`src/rtl/mem_access_ctrl.sv`:
```
// mem_access_ctrl: multicycle RAM access sequencer with load extension and sub-word read-modify-write.
// Optional MEM_ALIGN_CHECK_EN flags misaligned word/halfword accesses and completes them without touching RAM.
module mem_access_ctrl #(
   parameter int unsigned RD_LAT = 1
) (
   input  logic        clock,
   input  logic        reset,
   input  logic        start,
   input  logic [2:0]  op,
   input  logic [31:0] addr,
   input  logic [31:0] wdata,
   output logic        busy,
   output logic        done,
   output logic [31:0] rdata,
   output logic        addr_err,
   output logic [31:0] mem_addr,
   output logic        mem_wr,
   output logic [31:0] mem_wdata,
   input  logic [31:0] mem_rdata
);
   typedef enum logic [1:0] {IDLE, RD, WR, DONE} state_t;
   localparam logic [1:0] LAST = 2'(RD_LAT - 1);
   state_t state_q, state_d;
   logic [2:0] op_q, op_d;
   logic [1:0] off_q, off_d, cnt_q, cnt_d;
   logic [15:0] wd_q, wd_d;
   logic [31:0] rdata_q, rdata_d, mem_addr_q, mem_addr_d, mem_wdata_q, mem_wdata_d;
   logic mis_q, mis_d, mis_in, is_ld;
   logic [7:0] lb;
   logic [15:0] lh;
   logic [31:0] ext, merged;
`ifdef MEM_ALIGN_CHECK_EN
   assign mis_in = ((op == 3'b000 || op == 3'b101) && addr[1:0] != 2'b00) ||
                   ((op == 3'b001 || op == 3'b010 || op == 3'b110) && addr[0]);
`else
   assign mis_in = 1'b0;
`endif
   assign busy      = state_q != IDLE;
   assign done      = state_q == DONE;
   assign mem_wr    = state_q == WR;
   assign addr_err  = done && mis_q;
   assign rdata     = rdata_q;
   assign mem_addr  = mem_addr_q;
   assign mem_wdata = mem_wdata_q;
   assign is_ld     = !op_q[2] || op_q == 3'b100;
   always_comb begin
      lb = mem_rdata[{off_q, 3'b000} +: 8];
      lh = off_q[1] ? mem_rdata[31:16] : mem_rdata[15:0];
      ext = op_q == 3'b001 ? {{16{lh[15]}}, lh} :
            op_q == 3'b010 ? {16'h0, lh} :
            op_q == 3'b011 ? {{24{lb[7]}}, lb} :
            op_q == 3'b100 ? {24'h0, lb} : mem_rdata;
      merged = mem_rdata;
      if (op_q == 3'b111) merged[{off_q, 3'b000} +: 8] = wd_q[7:0];
      else merged[{off_q[1], 4'b0000} +: 16] = wd_q;
      state_d     = state_q;
      op_d        = op_q;
      off_d       = off_q;
      cnt_d       = cnt_q;
      wd_d        = wd_q;
      mis_d       = mis_q;
      rdata_d     = rdata_q;
      mem_addr_d  = mem_addr_q;
      mem_wdata_d = mem_wdata_q;
      case (state_q)
         IDLE: if (start) begin
            op_d        = op;
            off_d       = addr[1:0];
            wd_d        = wdata[15:0];
            mis_d       = mis_in;
            cnt_d       = 2'd0;
            mem_addr_d  = {addr[31:2], 2'b00};
            mem_wdata_d = (op == 3'b101 && !mis_in) ? wdata : mem_wdata_q;
            state_d     = mis_in ? DONE : op == 3'b101 ? WR : RD;
         end
         RD: begin
            cnt_d = cnt_q + 2'd1;
            if (cnt_q == LAST) begin
               state_d     = is_ld ? DONE : WR;
               rdata_d     = is_ld ? ext : rdata_q;
               mem_wdata_d = is_ld ? mem_wdata_q : merged;
            end
         end
         WR:      state_d = DONE;
         default: state_d = IDLE;
      endcase
   end
   always_ff @(posedge clock or negedge reset) begin
      if (!reset) begin
         state_q     <= IDLE;
         op_q        <= 3'b000;
         off_q       <= 2'b00;
         cnt_q       <= 2'd0;
         wd_q        <= 16'h0;
         mis_q       <= 1'b0;
         rdata_q     <= 32'h0;
         mem_addr_q  <= 32'h0;
         mem_wdata_q <= 32'h0;
      end else begin
         state_q     <= state_d;
         op_q        <= op_d;
         off_q       <= off_d;
         cnt_q       <= cnt_d;
         wd_q        <= wd_d;
         mis_q       <= mis_d;
         rdata_q     <= rdata_d;
         mem_addr_q  <= mem_addr_d;
         mem_wdata_q <= mem_wdata_d;
      end
   end
endmodule

```
`config.mk`:
```
export PLATFORM = asap7
export DESIGN_NAME = mem_access_ctrl
export DESIGN_NICKNAME = d
export VERILOG_FILES = /design/src/rtl/mem_access_ctrl.sv
export SDC_FILE = /design/constraint.sdc
export NUM_CORES = 1
export LEC_CHECK = 0
export BUFFER_PORTS_ARGS = -buffer_cell BUFx3_ASAP7_75t_R
export CAP_MARGIN = 15
export CORE_ASPECT_RATIO = 2
export CORE_MARGIN = 1.5
export CORE_UTILIZATION = 40
export CORNER = WC
export DETAILED_ROUTE_END_ITERATION = 6
export GPL_ROUTABILITY_DRIVEN = 0
export GPL_TIMING_DRIVEN = 0
export PLACE_DENSITY = 0.7
export SYNTH_ARGS = -nofsm -noshare
export SYNTH_HDL_FRONTEND = slang
export SYNTH_SLANG_ARGS = --single-unit
```
`constraint.sdc`:
```
# times in ps, capacitances in fF
create_clock -name clock -period 1120 [get_ports clock]
set_clock_uncertainty 15 [all_clocks]
set_input_delay 56 -clock clock [delete_from_list [all_inputs] [get_ports clock]]
set_output_delay 56 -clock clock [all_outputs]
set_load 1 [all_outputs]
```
==> metrics, run 1 <==
status finished, final reports clean; Final period util 47.6%; postcts setup bufs 0; die height 25.9 um; H-Tree Depth 4; wirelength, routed 3260 um; Tot GR Track Use 10.6%; critical path class flop to flop; Mean Syn Cell Area 0.137 um^2; Reg2Reg Capture Point mem_wdata[16]$_DFFE_PN0P_; setup TNS 0 ps; Worst-Margin Slew 210 ps; CTS tree built; relative slew slack 34.3%; DP HPWL 2660 um; slowest cell delay on critical path 112 ps; main combinational cell family by area after synthesis compound AO/OA/AOI/OAI gates; n_diodes 0; Startpoint Class flop; antenna viol nets, final 0; adder-cell area share of the yosys netlist 0.125%; Num Clock Sinks 119; delay-heaviest family, CP compound AO/OA/AOI/OAI gates; R2R depth 7; vias in the first global route 8762; clock root buffer BUFx8; hold depth 4; CP arrival 593 ps; Finish-stage setup viols 0; grt ovf 0; Syn. warnings 1; Worst-Skew Late Latency 115 ps; CP Capture Type flop; post-synthesis xor/xnor area fraction 0.153%; Die X 14.4 um; Setup WS post-layout 587 ps; R2R setup slack 587 ps; power consumption 765 uW; simple-gate share of the synthesized area 15.4%; via/cell ratio 6.43; Mapped Area 105 um^2; FF-to-FF Start cnt_q[0]$_DFFE_PN0P_; Worst Path Required 1180 ps; Remaining DRCs 0; vias 9159; pwr dens 5100 mW/mm^2; Netlist cell types 35; layout cell share with drive strength beyond 1 41.1%; Cell Chain, Critical Path NAND2x1 > OA21x2 > OR4x1 > BUFx2 > BUFx3 > AOI221x1 > AOI21x1; share of the synthesized area in the top cell type 43.1%; pre-CTS setup slack 597 ps; Core Box Area 258 um^2; clock tree buffer depth 2; peak supply drop 1550 uV; Area contributors post-synth DFFASRHQNx1 43%, AO21x1 8.9%, INVx1 5.4%, NOR2x1 4.7%, AOI221x1 4.5%; hold_buf cts 139; Leak 1.53 uW; DR pass1 iterations 4; Cells after Synth 765; Iteration-0 DRC Markers 210; crit-path max FO 10; initial core utilization 40.5%; Filler cells 1393; hold path start mem_rdata[27]; hold crit path type input pin to flop; IO Port Bufs 198; first-pass GRT wire length 4860 um; fmax 1.87 GHz; clk slew on worst S/H paths 18 ps; IO Pins 202; die footprint 373 um^2; Num CTS Buffers 17; register area share after synthesis 43.1%; flops & latches, synth 119; compound-cell area share of the yosys netlist 30.6%; Post-CTS Resized 0; crit path buf inv count 2; largest net degree at the start of global routing 48; WHS Endpoint rdata[27]$_DFFE_PN0P_; Layout area overhead 43.5%; Final min period 533 ps; unrepaired setup endpoints after global routing no; Fin. Hold Viols 0; # rows 84; max-slew violation count 0; slowest stage cell, crit path DFFASRHQNx1; Synth area leader DFFASRHQNx1; nets 1348; wire length per cell 2.29 um; max-cap viol count 0
-- sequential cells by signal, indices dropped and copies added, names as in the netlist --
name and cells:
mem_wdata 32, state_q 2, off_q 2, mem_addr 30, op_q 3, rdata 32
wd_q 16, cnt_q 2
-- logic make-up (layout without fill, tap and decap cells) --
group                      after synthesis  after routing
AOI/OAI and AO/OA                      271            271
xor gates and xnor gates                 1              1
adders and majority gates                1              1
buffers and inverters                  194            566
DFF                                    119            119
other                                    2            122
and+or+nand+nor                        177            177
-- final cells by class --
cell class / instances / area (um^2) / share of cell area (%)
Timing Repair Buffer: 342 / 28.5 / 19.0
Inverter: 130 / 5.72 / 3.81
Tie cell: 122 / 5.34 / 3.56
Clock buffer: 24 / 6.36 / 4.24
Multi-Input combinational cell: 450 / 48.4 / 32.2
Sequential cell: 119 / 45.1 / 30.1
Clock inverter: 6 / 0.496 / 0.330
Buffer: 64 / 5.29 / 3.53
Tap cell: 168 / 4.90 / 3.26
-- metal layers --
metal	routed length [um]	GRT usage, %	up-vias
M3	1720	23.8	620
M2	965	18.2	4899
M5	251	5.43	9
M6	3	0.0505	4
M1	-	-	3463
M4	303	3.96	164
M7	14	0.401	-
-- synth_stat cells --
cell type,count
AND2x2,29
AND3x1,28
AND4x1,10
AO21x1,106
AO221x1,17
AO22x1,25
AO31x2,1
AOI21x1,25
AOI221x1,23
AOI22x1,8
BUFx12f,1
BUFx2,49
BUFx3,9
BUFx4f,2
BUFx6f,3
DFFASRHQNx1,119
INVx1,128
INVx2,2
MAJx2,1
NAND2x1,27
NOR2x1,56
NOR3x1,2
OA211x2,21
OA21x2,20
OA31x2,1
OAI21x1,8
OAI22x1,16
OR2x2,3
OR3x1,9
OR3x2,2
OR4x1,3
OR5x1,8
TIEHIx1,1
TIELOx1,1
XOR2x2,1
-- where the power goes --
group | total, uW | internal [uW] | switching (uW) | leakage (uW)
Sequential | 212 | 175 | 36.6 | 0.289
Combinational | 412 | 204 | 207 | 1.10
Clock | 141 | 95.4 | 46.0 | 0.144
Total | 765 | 474 | 290 | 1.53
-- metrics by stage --
stage	utilization, %	instances	hold WS, ps	instance area, um^2
2_1_floorplan	-	885	12.8	110
3_3_place_gp	51.1	1251	68.4	132
3_5_place_dp	51.4	1253	64.7	133
4_1_cts	58.0	1422	0.571	150
5_1_grt	58.1	1425	0.764	150
6_report	58.1	1425	2.61	150
-- worst min-delay path, delay by kind of cell --
family,cells,cell delay (ps)
AO/OA/AOI/OAI,1,20
buffers and inverters,2,54
AND/OR/NAND/NOR,1,20
-- worst max path at each step --
stage | endpoint | slack (ps) | from | cells past startpoint
floorplan | rdata[21]$_DFFE_PN0P_ | 654 | off_q[0]$_DFFE_PN0P_ | 7
global placement | mem_wdata[16]$_DFFE_PN0P_ | 599 | cnt_q[0]$_DFFE_PN0P_ | 7
detailed placement | mem_wdata[18]$_DFFE_PN0P_ | 597 | cnt_q[0]$_DFFE_PN0P_ | 7
CTS | mem_wdata[16]$_DFFE_PN0P_ | 591 | cnt_q[0]$_DFFE_PN0P_ | 7
global route | mem_wdata[16]$_DFFE_PN0P_ | 574 | cnt_q[1]$_DFFE_PN0P_ | 7
finish | mem_wdata[16]$_DFFE_PN0P_ | 587 | cnt_q[0]$_DFFE_PN0P_ | 7
-- cell usage in the layout (no fill, tap or decap), types with 2 or more instances in the layout --
master	count
INVx2	2
OR3x1	9
BUFx4f	2
NOR3x1	2
AO21x1	106
AOI21x1	25
OR3x2	2
TIEHIx1	119
NAND2x1	27
INVx3	4
OA21x2	20
AND3x1	28
AO221x1	17
OR5x1	8
OR4x1	3
AND2x2	29
OAI21x1	8
BUFx2	193
BUFx3	206
AND4x1	10
AOI221x1	23
BUFx6f	3
TIELOx1	3
OR2x2	3
AOI22x1	8
OAI22x1	16
DFFASRHQNx1	119
AO22x1	25
BUFx8	5
OA211x2	21
BUFx16f	17
INVx1	128
NOR2x1	56
(Power assumes the default switching activity.)
==> run 2: changes to the inputs <==
--- a/config.mk
+++ b/config.mk
@@ -14,7 +14,7 @@
 export DETAILED_ROUTE_END_ITERATION = 6
 export GPL_ROUTABILITY_DRIVEN = 0
 export GPL_TIMING_DRIVEN = 0
-export PLACE_DENSITY = 0.7
+export PLACE_DENSITY = 0.72
 export SYNTH_ARGS = -nofsm -noshare
 export SYNTH_HDL_FRONTEND = slang
 export SYNTH_SLANG_ARGS = --single-unit
==> constraint.sdc (replaced) <==
# times in ps, capacitances in fF
create_clock -name clock -period 490 [get_ports clock]
set_clock_uncertainty 15 [all_clocks]
set_input_delay 24.5 -clock clock [delete_from_list [all_inputs] [get_ports clock]]
set_output_delay 24.5 -clock clock [all_outputs]
set_load 1 [all_outputs]
==> metrics, run 2 (synthesized netlist as in run 1, its figures left out) <==
status finished, final reports clean; relative slew slack 31.3% (-3.1 points); Iteration-0 DRC Markers 164 (-22%); Filler cells 1290 (-7.4%); Worst-Skew Late Latency 115 ps (about the same); grt ovf 0 (unchanged); peak supply drop 3790 uV (+150%); clock share of power 17.8% (-0.7 points); Layout area overhead 53.8%; Logic pwr share 56.1% (+2.2 points); fmax 2.05 GHz (+9.4%); antenna viol nets, final 0 (unchanged); die footprint 373 um^2 (unchanged); vias in the first global route 9473 (+8.1%); crit path buf inv count 3 (+1); Sw Ratio 38.5% (+0.62 points); Die X 14.4 um (unchanged); clock tree buffer depth 2 (unchanged); Cell Chain, Critical Path BUFx6f > AND2x2 > OA31x2 > OR4x1 > BUFx6f > BUFx4f > AOI221x1 > AOI21x1; Leak 1.68 uW (+10%); Fin. Hold Viols 0 (unchanged); M4 routed WL 339 um (+12%); clock root buffer BUFx8; Core Box Area 258 um^2 (unchanged); crit-path max FO 10 (unchanged); CP dominant cell by count BUFx6f; commonest non-fill, non-tap cell in the layout BUFx2; IO Pins 202 (unchanged); CTS tree built; via/cell ratio 6.37 (-0.84%); max-slew violation count 0 (unchanged); pwr dens 11500 mW/mm^2 (+130%); Sequential cell area 45.1 um^2 (unchanged); Final min period 487 ps (-46.0 ps); M2 wire length 993 um (+2.9%); Worst-Margin Slew 220 ps (+9.81 ps); DP HPWL 2650 um (-0.40%); M3 wire length 1870 um (+8.8%); die height 25.9 um (unchanged); CP Capture Type flop; Final period util 99.5% (+52 points); slowest cell delay on critical path 92 ps (-20 ps); delay-heaviest family, CP buffers and inverters; first-pass GRT wire length 5160 um (+6.0%); wire length per cell 2.23 um (-2.6%); Startpoint Class flop; initial core utilization 40.5% (unchanged); Num Clock Sinks 119 (unchanged); clk slew on worst S/H paths 19 ps (about the same); wirelength, routed 3480 um (+6.7%); hold crit path type input pin to flop; Num CTS Buffers 17 (unchanged); CP arrival 572 ps (-21 ps); Remaining DRCs 0 (unchanged); internal power 1140 uW (+140%); final std cells w/o fill 1561 (+9.5%); critical path class flop to flop; max-cap viol count 0 (unchanged); # rows 84 (unchanged); n_diodes 0 (unchanged); Worst Path Required 574 ps (-605 ps); unrepaired setup endpoints after global routing no; slowest stage cell, crit path DFFASRHQNx1; worst hold slack 1.23 ps (-1.38 ps); P_sw 712 uW (+150%); Setup WS post-layout 2.55 ps (-584 ps); Post-DP Area 133 um^2 (unchanged); commonest non-fill, non-tap cells in the layout 317 x BUFx2, 207 x BUFx3, 127 x INVx1, 119 x DFFASRHQNx1, 119 x TIEHIx1; Seq pwr share 26.2% (-1.4 points); layout cell share with drive strength beyond 1 47.2% (+6.1 points); largest net degree at the start of global routing 46 (-4.2%); final instance area 161 um^2 (+7.2%); placed cell count 1253 (unchanged); nets 1482 (+9.9%); Multi-input gate area 48.6 um^2 (+0.51%); Finish-stage setup viols 0 (unchanged); pre-CTS setup slack -30.7 ps (-627 ps); IO Port Bufs 198 (unchanged); DR pass1 iterations 4 (unchanged); Tot GR Track Use 11.2% (+0.53 points); vias 9949 (+8.6%); H-Tree Depth 4 (unchanged)
-- run 2: cell count changes in the layout (fill, tap and decap cells not counted), sizes merged --
cell,previous run,this run
BUF,430,558
INV,136,143
CKINVDC,0,1
-- run 2: path summary, 6_finish.rpt --
check | start | to | slack [ps] | cells after the start
min | mem_rdata[17] | rdata[17]$_DFFE_PN0P_ | 1 | 5
max | state_q[1]$_DFFE_PN0P_ | mem_wdata[18]$_DFFE_PN0P_ | 3 | 8
min in group asynchronous | reset | rdata[29]$_DFFE_PN0P_ | 27 | 6
max reg2reg | state_q[1]$_DFFE_PN0P_ | mem_wdata[18]$_DFFE_PN0P_ | 3 | 8
min reg2reg | mem_wdata[10]$_DFFE_PN0P_ | mem_wdata[10]$_DFFE_PN0P_ | 69 | 1
max in group asynchronous | reset | mem_addr[25]$_DFFE_PN0P_ | 365 | 5
-- run 2: through the flow --
stage | TNS, ps | util (%) | total power [uW]
finish | 0 | 62.2 | 1850
floorplan | 0 | - | 1130
global placement | -327 | 51.1 | 1400
global route | 0 | 62.2 | 1910
detailed placement | -387 | 51.4 | 1410
CTS | 0 | 61.6 | 1830
-- run 2: worst register-to-register path, stage delays in order (launching register included) --
cell and delay, ps:
DFFASRHQNx1 92, BUFx6f 41, AND2x2 37, OA31x2 42, OR4x1 76, BUFx6f 44
BUFx4f 45, AOI221x1 52, AOI21x1 28
-- run 2: power groups by stage --
stage	clock network (uW)	logic, uW	registers [uW]
after floorplan	0	661	470
after global placement	0	912	486
after detailed placement	0	921	487
after CTS	330	1020	483
after global routing	339	1080	491
final	329	1040	485
-- run 2: repair_timing --
item / 4_1_cts / 5_1_grt
hold endpoints to repair: 231 / 13
pin swaps: 0 / 6
gates cloned: 0 / 0
setup endpoints to repair: 31 / 30
hold buffers: 258 / 13
setup buffers: 2 / 4
gates resized for setup: 9 / 13
-- run 2: area by class of cell --
cell class	instances	share of cell area, %
Tie cell	122	3.32
Sequential cell	119	28.0
Timing Repair Buffer	477	23.8
Clock buffer	18	3.43
Inverter	130	3.56
Clock inverter	14	1.02
Tap cell	168	3.05
Multi-Input combinational cell	450	30.2
Buffer	63	3.53
-- run 2: layer usage --
metal	vias up	part of all wire (%)	GRT usage, %
M1	3733	-	-
M6	2	0	0
M7	-	0	0
M2	5335	29	19.1
M5	4	7.8	5.83
M3	691	54	25.3
M4	184	9.8	3.83
==> run 3: changes to the inputs <==
--- a/config.mk
+++ b/config.mk
@@ -15,6 +15,7 @@
 export GPL_ROUTABILITY_DRIVEN = 0
 export GPL_TIMING_DRIVEN = 0
 export PLACE_DENSITY = 0.72
+export SETUP_SLACK_MARGIN = 50.0
 export SYNTH_ARGS = -nofsm -noshare
 export SYNTH_HDL_FRONTEND = slang
 export SYNTH_SLANG_ARGS = --single-unit
==> metrics, run 3 (synthesized netlist as in run 1, its figures left out) <==
status finished, final reports clean; largest net degree at the start of global routing 43 (-6.5%); first-pass GRT wire length 5240 um (+1.6%); Filler cells 1303 (+1.0%); Reg2Reg Capture Point mem_wdata[7]$_DFFE_PN0P_; via/cell ratio 6.35 (-0.41%); vias in the first global route 9715 (+2.6%); initial core utilization 40.5% (unchanged); delay-heaviest family, CP simple AND/OR/NAND/NOR gates; power consumption 1880 uW (+1.4%); Setup WS post-layout 25.5 ps (+23.0 ps); Die X 14.4 um (unchanged); unrepaired setup endpoints after global routing yes; Cell Chain, Critical Path BUFx6f > AND2x4 > OA31x2 > OR4x1 > BUFx6f > OR5x1 > OA21x2; hold crit path type input pin to flop; Core Box Area 258 um^2 (unchanged); Worst-Margin Slew 119 ps (-101 ps); # rows 84 (unchanged); M4 routed WL 351 um (+3.5%); wire length per cell 2.20 um (-1.1%); Post-DP Area 133 um^2 (+0.31%); max-cap viol count 0 (unchanged); Remaining DRCs 0 (unchanged); max layer used M7; fmax 2.15 GHz (+4.9%); H-Tree Depth 4 (unchanged); Fin. Hold Viols 0 (unchanged); Finish-stage setup viols 0 (unchanged); critical path class flop to flop; Multi-input gate area 49.0 um^2 (+0.81%); CP dominant cell by count BUFx6f; hold depth 5 (unchanged); pre-CTS setup slack -17.1 ps (+13.6 ps); n_diodes 0 (unchanged); die footprint 373 um^2 (unchanged); antenna viol nets, final 0 (unchanged); Leak 1.85 uW (+9.7%); final instance area 167 um^2 (+3.8%); M3 wire length 1920 um (+2.4%); Sequential cell area 45.1 um^2 (unchanged); Final min period 464 ps (-23.0 ps); vias 10200 (+2.4%); pwr dens 11200 mW/mm^2 (-2.3%); Layout Utilization 64.6% (+2.3 points); Worst-Skew Late Latency 115 ps (about the same); placed cell count 1254 (+0.080%); hold path start mem_rdata[30]; clock root buffer BUFx8; clock tree buffer depth 2 (unchanged); Num CTS Buffers 17 (unchanged); crit path buf inv count 2 (-1); relative slew slack 62.8% (+32 points); CP arrival 553 ps (-19 ps); Num Clock Sinks 119 (unchanged); DR pass1 iterations 4 (unchanged); slowest cell delay on critical path 91 ps (about the same); IO Port Bufs 198 (unchanged); commonest non-fill, non-tap cells in the layout 324 x BUFx2, 222 x BUFx3, 127 x INVx1, 119 x DFFASRHQNx1, 119 x TIEHIx1; final std cells w/o fill 1605 (+2.8%); die height 25.9 um (unchanged); grt ovf 0 (unchanged); clk slew on worst S/H paths 18 ps (about the same); slowest stage cell, crit path DFFASRHQNx1; Startpoint Class flop; CP Capture Type flop; R2R depth 7 (-1); FF-to-FF Start state_q[1]$_DFFE_PN0P_; R2R setup slack 26 ps (+23 ps); nets 1526 (+3.0%); max-slew violation count 0 (unchanged); CTS tree built; DP HPWL 2660 um (+0.54%); Iteration-0 DRC Markers 178 (+8.5%); commonest non-fill, non-tap cell in the layout BUFx2; Final period util 94.8% (-4.7 points); layout cell share with drive strength beyond 1 49.2% (+2.0 points); Worst Path Required 578 ps (+4 ps); Layout area overhead 59.6%; wirelength, routed 3540 um (+1.7%); peak supply drop 3160 uV (-17%); IO Pins 202 (unchanged); crit-path max FO 6 (-4); M2 wire length 1020 um (+2.4%); WHS Endpoint rdata[30]$_DFFE_PN0P_; Tot GR Track Use 11.3% (+0.17 points)
## run 3: final cells by class
type,instances,area share (%)
Multi-Input combinational cell,450,29.4
Buffer,64,4.33
Inverter,130,3.46
Tap cell,168,2.94
Tie cell,122,3.20
Sequential cell,119,27.0
Clock buffer,21,3.49
Timing Repair Buffer,520,25.6
Clock inverter,11,0.533
## run 3: what timing repair did
| item | CTS | global route |
|---|---|---|
| resized for setup | 41 | 44 |
| endpoints found under the hold margin | 231 | 22 |
| cloned | 2 | 1 |
| setup endpoints to repair | 65 | 105 |
| setup buffers | 21 | 18 |
| hold buffers | 263 | 14 |
| pin swaps | 13 | 8 |
## run 3: layer usage
layer,track usage (%),vias up
M1,-,3821
M2,19.4,5471
M3,25.9,725
M4,3.87,164
M5,5.53,4
M6,0.0168,3
M7,0.342,-
## run 3: stage by stage
step / setup TNS (ps) / hold slack (ps)
6_report: 0 / 1.96
5_1_grt: 0 / 0.667
4_1_cts: 0 / -20.5
3_5_place_dp: -168 / 16.4
3_3_place_gp: -151 / 43.4
2_1_floorplan: 0 / -18.7
## run 3: worst max path at each step
stage / startpoint / cells after the start / to
global placement: off_q[0]$_DFFE_PN0P_ / 7 / rdata[24]$_DFFE_PN0P_
finish: state_q[1]$_DFFE_PN0P_ / 7 / mem_wdata[7]$_DFFE_PN0P_
CTS: state_q[1]$_DFFE_PN0P_ / 7 / mem_wdata[7]$_DFFE_PN0P_
floorplan: off_q[0]$_DFFE_PN0P_ / 7 / rdata[21]$_DFFE_PN0P_
detailed placement: off_q[0]$_DFFE_PN0P_ / 7 / rdata[27]$_DFFE_PN0P_
global route: state_q[1]$_DFFE_PN0P_ / 7 / mem_wdata[7]$_DFFE_PN0P_
## run 3: where the power goes
group          internal, uW  switching (uW)
combinational           562             511
sequential              399            84.1
clock                   206             113
total                  1170             708
## run 3: tightest hold or removal path: stages
cell      delay, ps
BUFx2            25
BUFx3            27
BUFx2            32
NAND2x1          21
AOI221x1         21
